`src/rtl/adder_rr_arbiter.sv`:
```
// adder_rr_arbiter: round-robin arbiter sharing one WIDTH-bit adder among
// NREQ valid/ready requesters, with a one-entry tagged result register.
// Optional feature macro: ADDER_ARB_CARRY_EN (registers the adder carry-out
// on res_carry_o; when undefined res_carry_o is tied low).
//
// state   | meaning
// --------+-----------------------------------------------
// S_EMPTY | result slot empty, res_valid_o = 0
// S_FULL  | result slot holds an undelivered result
module adder_rr_arbiter #(
  parameter int NREQ  = 4,
  parameter int WIDTH = 8,
  parameter int IDW   = 2
) (
  input  logic                  clk_i,
  input  logic                  rst_ni,
  input  logic [NREQ-1:0]       req_valid_i,
  output logic [NREQ-1:0]       req_ready_o,
  input  logic [NREQ*WIDTH-1:0] req_a_i,
  input  logic [NREQ*WIDTH-1:0] req_b_i,
  output logic                  res_valid_o,
  input  logic                  res_ready_i,
  output logic [IDW-1:0]        res_id_o,
  output logic [WIDTH-1:0]      res_sum_o,
  output logic                  res_carry_o,
  output logic [15:0]           grant_cnt_o
);

  typedef enum logic {S_EMPTY, S_FULL} slot_state_e;

  slot_state_e     state_q;
  logic [IDW-1:0]  ptr_q, ptr_d;
  logic [IDW-1:0]  id_q;
  logic [WIDTH-1:0] sum_q, sum_d;
  logic [15:0]     cnt_q;

  logic [WIDTH-1:0] a_arr [NREQ];
  logic [WIDTH-1:0] b_arr [NREQ];
  logic [WIDTH-1:0] a_sel, b_sel;
  logic [NREQ-1:0]  grant_oh;
  logic [IDW-1:0]   grant_id;
  logic [IDW-1:0]   cand_idx;
  logic             grant_any;
  logic             slot_free;
  logic             xfer;
  int               cand;

  for (genvar g = 0; g < NREQ; g++) begin : g_unpack
    assign a_arr[g] = req_a_i[g*WIDTH +: WIDTH];
    assign b_arr[g] = req_b_i[g*WIDTH +: WIDTH];
  end

  // Round-robin search from ptr_q upward, wrapping; first valid requester wins.
  always_comb begin
    grant_any = 1'b0;
    grant_oh  = '0;
    grant_id  = '0;
    ptr_d     = ptr_q;
    a_sel     = '0;
    b_sel     = '0;
    cand      = 0;
    cand_idx  = '0;
    for (int off = 0; off < NREQ; off++) begin
      cand = int'(ptr_q) + off;
      if (cand >= NREQ) cand = cand - NREQ;
      cand_idx = cand[IDW-1:0];
      if (!grant_any && req_valid_i[cand_idx]) begin
        grant_any          = 1'b1;
        grant_oh[cand_idx] = 1'b1;
        grant_id           = cand_idx;
        a_sel              = a_arr[cand_idx];
        b_sel              = b_arr[cand_idx];
        if (cand_idx == IDW'(NREQ - 1)) ptr_d = '0;
        else                            ptr_d = cand_idx + 1'b1;
      end
    end
  end

  // Grant only when the slot can take a result; held off entirely during reset.
  assign slot_free   = (state_q == S_EMPTY) || res_ready_i;
  assign xfer        = rst_ni && slot_free && grant_any;
  assign req_ready_o = xfer ? grant_oh : '0;

`ifdef ADDER_ARB_CARRY_EN
  logic [WIDTH:0] sum_full;
  logic           carry_q;
  assign sum_full    = {1'b0, a_sel} + {1'b0, b_sel};
  assign sum_d       = sum_full[WIDTH-1:0];
  assign res_carry_o = carry_q;
`else
  assign sum_d       = a_sel + b_sel;
  assign res_carry_o = 1'b0;
`endif

  // Output slot FSM with the registered result, pointer and grant counter.
  always_ff @(posedge clk_i or negedge rst_ni) begin
    if (!rst_ni) begin
      state_q <= S_EMPTY;
      sum_q   <= '0;
      id_q    <= '0;
      ptr_q   <= '0;
      cnt_q   <= '0;
`ifdef ADDER_ARB_CARRY_EN
      carry_q <= 1'b0;
`endif
    end else begin
      case (state_q)
        S_EMPTY: if (xfer) state_q <= S_FULL;
        S_FULL:  if (!xfer && res_ready_i) state_q <= S_EMPTY;
      endcase
      if (xfer) begin
        sum_q <= sum_d;
        id_q  <= grant_id;
        ptr_q <= ptr_d;
        cnt_q <= cnt_q + 16'd1;
`ifdef ADDER_ARB_CARRY_EN
        carry_q <= sum_full[WIDTH];
`endif
      end
    end
  end

  assign res_valid_o = (state_q == S_FULL);
  assign res_id_o    = id_q;
  assign res_sum_o   = sum_q;
  assign grant_cnt_o = cnt_q;

endmodule

```
`config.mk`:
```
export PLATFORM = asap7
export DESIGN_NAME = adder_rr_arbiter
export DESIGN_NICKNAME = d
export VERILOG_FILES = /design/src/rtl/adder_rr_arbiter.sv
export SDC_FILE = /design/constraint.sdc
export NUM_CORES = 1
export LEC_CHECK = 0
export BUFFER_PORTS_ARGS = -buffer_cell BUFx2_ASAP7_75t_R
export CAP_MARGIN = 30
export CORE_MARGIN = 0.5
export CORE_UTILIZATION = 35
export CORNER = WC
export DETAILED_ROUTE_END_ITERATION = 6
export MAX_ROUTING_LAYER = M5
export PLACE_DENSITY_LB_ADDON = 0.05
export SKIP_LAST_GASP = 1
export SLEW_MARGIN = 30
export SYNTH_ARGS = -nofsm -noshare
export SYNTH_HDL_FRONTEND = slang
export SYNTH_SLANG_ARGS = --single-unit
```
`constraint.sdc`:
```
# times in ps, capacitances in fF
create_clock -name clk_i -period 1740 [get_ports clk_i]
set_clock_uncertainty 10 [all_clocks]
set_input_delay 348 -clock clk_i [delete_from_list [all_inputs] [get_ports clk_i]]
set_output_delay 348 -clock clk_i [all_outputs]
set_load 3 [all_outputs]
```
==> results.tsv, run 1 <==
metric	value	unit
Top FF cell, synth	DFFASRHQNx1	
vias in the first global route	4609	
routed length on M3	674	um
Period minus WS final	1136	ps
status	finished, final reports clean	
Cell Area, Synth	61.0	sq um
Setup TNS	0	ps
P_int	150	uW
Critical Path Source Type	primary input	
gr usage total	11.1	%
Clock Pin Slew Worst Setup and Hold Paths	26	ps
drt total wl	1.41	mm
wl on M2	610	um
CTS Hold Buffers Added	0	
pre-CTS setup slack	603	ps
highest clock rate	881	MHz
switching pwr	117	uW
later-pin clock latency in the skew report	76	ps
worst slew pin tran	215	ps
DRC viols	0	
Yosys reg bits	29	
nets	712	
Worst Path Max Fanout	11	
leak pwr	722	nW
total setup buffers inserted after CTS	0	
Cell Chain, Critical Path	BUFx2 > INVx1 > OR3x1 > AO21x1 > AND2x2 > AO21x1 > NAND2x1 > OA211x2 > BUFx2	
HP Start	res_id_o[0]	
Power Density	3740	nW/um^2
Clock Power Share	4.1	%
CTS Buf Count	5	
Worst Setup SP	req_valid_i[0]	
Ports	103	
global-route wire length before repair	2.20	mm
post-synthesis adder-cell area fraction	1.62	%
Flop pwr share	10.1	%
share of layout cells above drive strength 1	51.4	%
Fill cells	933	
synthesis-to-layout area growth	17.2	%
Synth Instances	537	
diode count	0	
RR Startpoint	ptr_q[0]	
Hold Path Stages	1	
Die H	14.2	um
DRT Pass-1 Iters	4	
synthesized-area fraction occupied by xor and xnor cells	6.86	%
Max clock buf depth	2	
synthesized-area fraction occupied by and/or/nand/nor cells	27.1	%
Post-DRT Antenna Nets	0	
Hold Path End	res_id_o[0]	
Reg2Reg Depth	13	
Seq/Total Area, Yosys	18.0	%
Detail Placement HPWL	1.11	mm
die area	202	sq um
routed wl M4	70	um
CP Class	in2out	
Worst EP required	1382	ps
post-synthesis compound-gate area fraction	37.9	%
GPL Wtd Cong	0.579	
WP buf/inv	3	
switch share	43.8	%
Starting Density	35.9	%
number of DRC markers in iteration 0	97	
Critical Path Max Stage Delay	76	ps
WL/cell	1.91	um
critical path capture point type	primary output	
Worst EP arrival	778	ps
Final Hold Vio Count	0	
Clock Sinks	29	
port bufs	101	
Final Worst Setup Slack	604	ps
Critical R2R Capture	res_sum_o[6]	
TritonCTS clock tree	done	
Distinct cells, synth	38	
largest net degree at the start of global routing	98	
H-tree levels	2	
Tightest Hold Check Type	reg2reg	
critical path's top delay family	compound AO/OA/AOI/OAI gates	
Mean Syn Cell Area	0.114	sq um
CP max stage cell	AND2x2	
routed vias	5079	
Tcrit/Tclk final	65.3	%
PostCTS Resize Cnt	0	
Synth Warn #	1	
post-synthesis async set-or-reset flop share	100	%
core area	170	sq um
Max Cap Viol	0	
# setup viols final	0	
Root Driver	BUFx4	
Worst slew margin	32.8	%
RSZ-0062 raised after global routing	no	
Comb power frac	85.8	%
register-to-register setup slack	863	ps
Rows	48	
Die X	14.2	um
largest family of logic cells by synthesized area	compound AO/OA/AOI/OAI gates	
Via density	6.90	
worst vdd ir	0.00122	V
Pins Over Slew Limit	0	
gr ovfl total	0	
flip-flops by register name (all words and copies together), names as in the netlist:
register,cells
grant_cnt_o,16
res_sum_o,8
ptr_q,2
res_id_o,2
res_valid_o,1
how the worst max path moves through the flow:
stage / endpoint / cells past startpoint / slack [ps]
after floorplan: req_ready_o[1] / 9 / 663
after global placement: req_ready_o[3] / 9 / 611
after detailed placement: req_ready_o[3] / 9 / 603
after CTS: req_ready_o[3] / 9 / 603
after global routing: req_ready_o[3] / 9 / 587
final: req_ready_o[3] / 9 / 604
cells in the mapped netlist, drive strengths merged, types with 2 or more instances:
cell	n	area, sq um
OA21	39	3.98
OA22	2	0.292
OA33	9	1.31
OA221	4	0.933
MAJ	6	0.787
XNOR2	23	3.70
INV	48	2.10
AOI221	4	0.816
AO221	12	1.75
OAI21	6	0.700
OA211	23	2.68
AOI211	6	1.05
DFFASRHQN	29	11.0
AO22	4	0.525
NAND2	39	3.41
AOI21	25	2.92
XOR2	3	0.481
AND4	4	0.408
NOR2	18	1.57
AO21	55	4.81
BUF	40	2.99
OA222	2	0.350
AND3	6	0.525
AND2	86	7.52
OR3	17	1.49
OR2	14	1.22
AO32	4	0.467
through the flow:
stage               power, mW  instance area (sq um)  util, %  instances  hold slack (ps)
detailed placement      0.254                   69.8     41.0        725             75.0
global route            0.281                   71.5     42.1        736             78.1
global placement        0.253                   69.8     41.0        725             74.7
finish                  0.268                   71.5     42.1        736             75.1
CTS                     0.266                   70.5     41.5        732             74.8
floorplan               0.230                   62.2        -        565             70.6
cell type report:
type	count	area, sq um	share of cell area, %
timing repair buffer	108	8.66	12.1
multi-input combinational	418	44.8	62.7
tie	30	1.31	1.83
tap	96	2.80	3.91
sequential	29	11.0	15.4
inverter	48	2.14	3.00
clock buffer	7	0.758	1.06
power by group through the flow:
stage	Sequential (mW)	Clock (mW)	Combinational (mW)
after detailed placement	0.0275	0	0.227
final	0.0271	0.0108	0.230
after CTS	0.0272	0.0111	0.227
after global routing	0.0275	0.0117	0.241
after global placement	0.0275	0	0.226
after floorplan	0.0266	0	0.203
layout by cell type (no fill, tap or decap), drive strengths merged, types with 2 or more instances in the layout:
cell and n:
TIEHI 29, AO221 12, AO21 55, AND4 4, DFFASRHQN 29, AOI21 25
OA33 9, OA22 2, INV 48, OAI21 6, MAJ 6, AND2 86
NOR2 18, AO32 4, XOR2 3, OA211 23, AOI211 6, AO22 4
BUF 115, OR3 17, XNOR2 23, NAND2 39, OR2 14, AOI221 4
OA222 2, OA21 39, OA221 4, AND3 6
routing by layer:
layer,up-vias,global-route usage [%],part of all wire [%]
M7,-,-,0
M6,0,-,0
M5,0,2.21,3.6
M4,57,1.20,5.0
M3,209,17.1,48
M2,2759,20.8,43
M1,2054,-,-
worst register-to-register path: stages (launching register included):
cell and delay, ps:
DFFASRHQNx1 106, INVx3 90, BUFx2 146, AO21x1 67, NOR2x1 19, OA33x2 69
OA221x2 50, INVx1 27, FAx1 42, MAJx2 53, MAJx2 48, MAJx2 50
MAJx2 44, AOI221x1 21
cell families after synthesis:
group	after synthesis
other cells	2
simple gates	187
flops	29
fa+ha+maj	7
compound gates	198
xor+xnor	26
buf+inv	88
No activity file was read; power rests on OpenSTA's default activity.
==> run 2: changes to the inputs <==
Clock period 1740 ps to 1150 ps, I/O delays scaled along.
==> run 2 against run 1 <==
Against the previous run: critical path depth down 1; combinational power up 51%; sequential share of layout area down 0.11 points; die area unchanged; utilization up 0.29 points; global-route usage up 0.20 points; clock power up 99%; power up 54%; worst setup slack worse by 430 ps; critical path type is now reg2out; largest power group unchanged; highest routed layer unchanged.
==> results.tsv, run 2 (same netlist as run 1, synthesis figures left out) <==
metric	value	unit
Final Hold Vio Count	0	
Die H	14.2	um
Hold Path Stages	1	
number of DRC markers in iteration 0	103	
H-tree levels	2	
wl on M2	623	um
later-pin clock latency in the skew report	77	ps
status	finished, final reports clean	
max reg flops	16	
Tcrit/Tclk final	85.1	%
Max clock buf depth	2	
die area	202	sq um
leak pwr	733	nW
Rows	48	
Cell Chain, Critical Path	INVx2 > OR3x1 > AO21x1 > AND2x2 > AO21x1 > NAND2x1 > OA211x2 > BUFx2	
port bufs	101	
routed wl M4	80	um
Pins Over Slew Limit	0	
gr usage total	11.3	%
Die X	14.2	um
gr ovfl total	0	
highest clock rate	1020	MHz
pre-CTS setup slack	207	ps
largest net degree at the start of global routing	98	
TritonCTS clock tree	done	
synthesis-to-layout area growth	18.0	%
GPL Wtd Cong	0.595	
WL/cell	1.97	um
commonest non-fill, non-tap cell in the layout	BUFx2	
placed cells	726	
Tightest Hold Check Type	reg2reg	
Ports	103	
Post-DRT Antenna Nets	0	
drt total wl	1.45	mm
core area	170	sq um
RR Startpoint	ptr_q[1]	
DRT Pass-1 Iters	4	
diode count	0	
RSZ-0062 raised after global routing	no	
routed vias	5138	
critical path capture point type	primary output	
critical path's top delay family	compound AO/OA/AOI/OAI gates	
Root Driver	BUFx4	
global-route wire length before repair	2.27	mm
Worst Setup SP	ptr_q[1]	
Critical Path Source Type	register	
Max Cap Viol	0	
routed length on M3	707	um
nets	713	
register-to-register setup slack	229	ps
# setup viols final	0	
Power Density	5720	nW/um^2
Clock Sinks	29	
Final Worst Setup Slack	172	ps
total setup buffers inserted after CTS	0	
Period minus WS final	978	ps
Worst Path Max Fanout	34	
share of layout cells above drive strength 1	51.6	%
Final Util	42.3	%
Reg2Reg Depth	12	
WP depth	8	
Setup TNS	0	ps
Final Power	412	uW
vias in the first global route	4787	
worst vdd ir	0.00157	V
Worst EP arrival	738	ps
DRC viols	0	
Worst slew margin	34.0	%
CTS Hold Buffers Added	0	
Via density	6.96	
WP buf/inv	2	
CTS Buf Count	5	
Clock Pin Slew Worst Setup and Hold Paths	29	ps
Critical Path Max Stage Delay	155	ps
CP max stage cell	DFFASRHQNx1	
worst hold slack	79.3	ps
CP endpoint	req_ready_o[1]	
cell area after layout	72.0	sq um
most used cell, CP	AO21x1	
Detail Placement HPWL	1.14	mm
CP Class	reg2out	
Starting Density	35.9	%
worst slew pin tran	211	ps
commonest cells after routing, fill and taps aside	103 x BUFx2, 86 x AND2x2, 55 x AO21x1	
Critical R2R Capture	res_sum_o[6]	
DP Area	69.8	sq um
PostCTS Resize Cnt	0	
Worst EP required	910	ps
final cell count without fillers	738	
run 2: cell types whose count changed in the layout (fill, tap and decap cells not counted):
| cell | before | now |
|---|---|---|
| BUFx12f | 0 | 1 |
| BUFx8 | 1 | 2 |
| BUFx10 | 1 | 2 |
| BUFx6f | 1 | 0 |
run 2: where the power goes:
part	switching [mW]	total (mW)	internal [mW]
Combinational	0.163	0.348	0.185
Clock	0.00799	0.0215	0.0135
Sequential	0.00729	0.0425	0.0351
run 2: worst min-delay path by stage:
| stage | startpoint | to | slack (ps) |
|---|---|---|---|
| after floorplan | res_id_o[0] | res_id_o[0] | 71 |
| after global placement | res_id_o[0] | res_id_o[0] | 77 |
| final | res_id_o[0] | res_id_o[0] | 79 |
| after global routing | res_id_o[0] | res_id_o[0] | 83 |
| after CTS | res_id_o[0] | res_id_o[0] | 79 |
| after detailed placement | res_id_o[0] | res_id_o[0] | 79 |
run 2: per-layer routing:
layer  global-route usage (%)  part of all wire [%]
M2                       21.2                    43
M7                          -                     0
M6                          -                     0
M3                       17.8                    49
M4                       1.10                   5.5
M5                       1.73                   2.9
run 2: cell type report:
cell class	count	area, sq um
clock buffers	8	1.06
fillers	947	98.1
inverters	48	2.14
multi-input cells	418	44.8
flip-flops and latches	29	11.0
well taps	96	2.80
tie cells	30	1.31
repair buffers	109	8.85
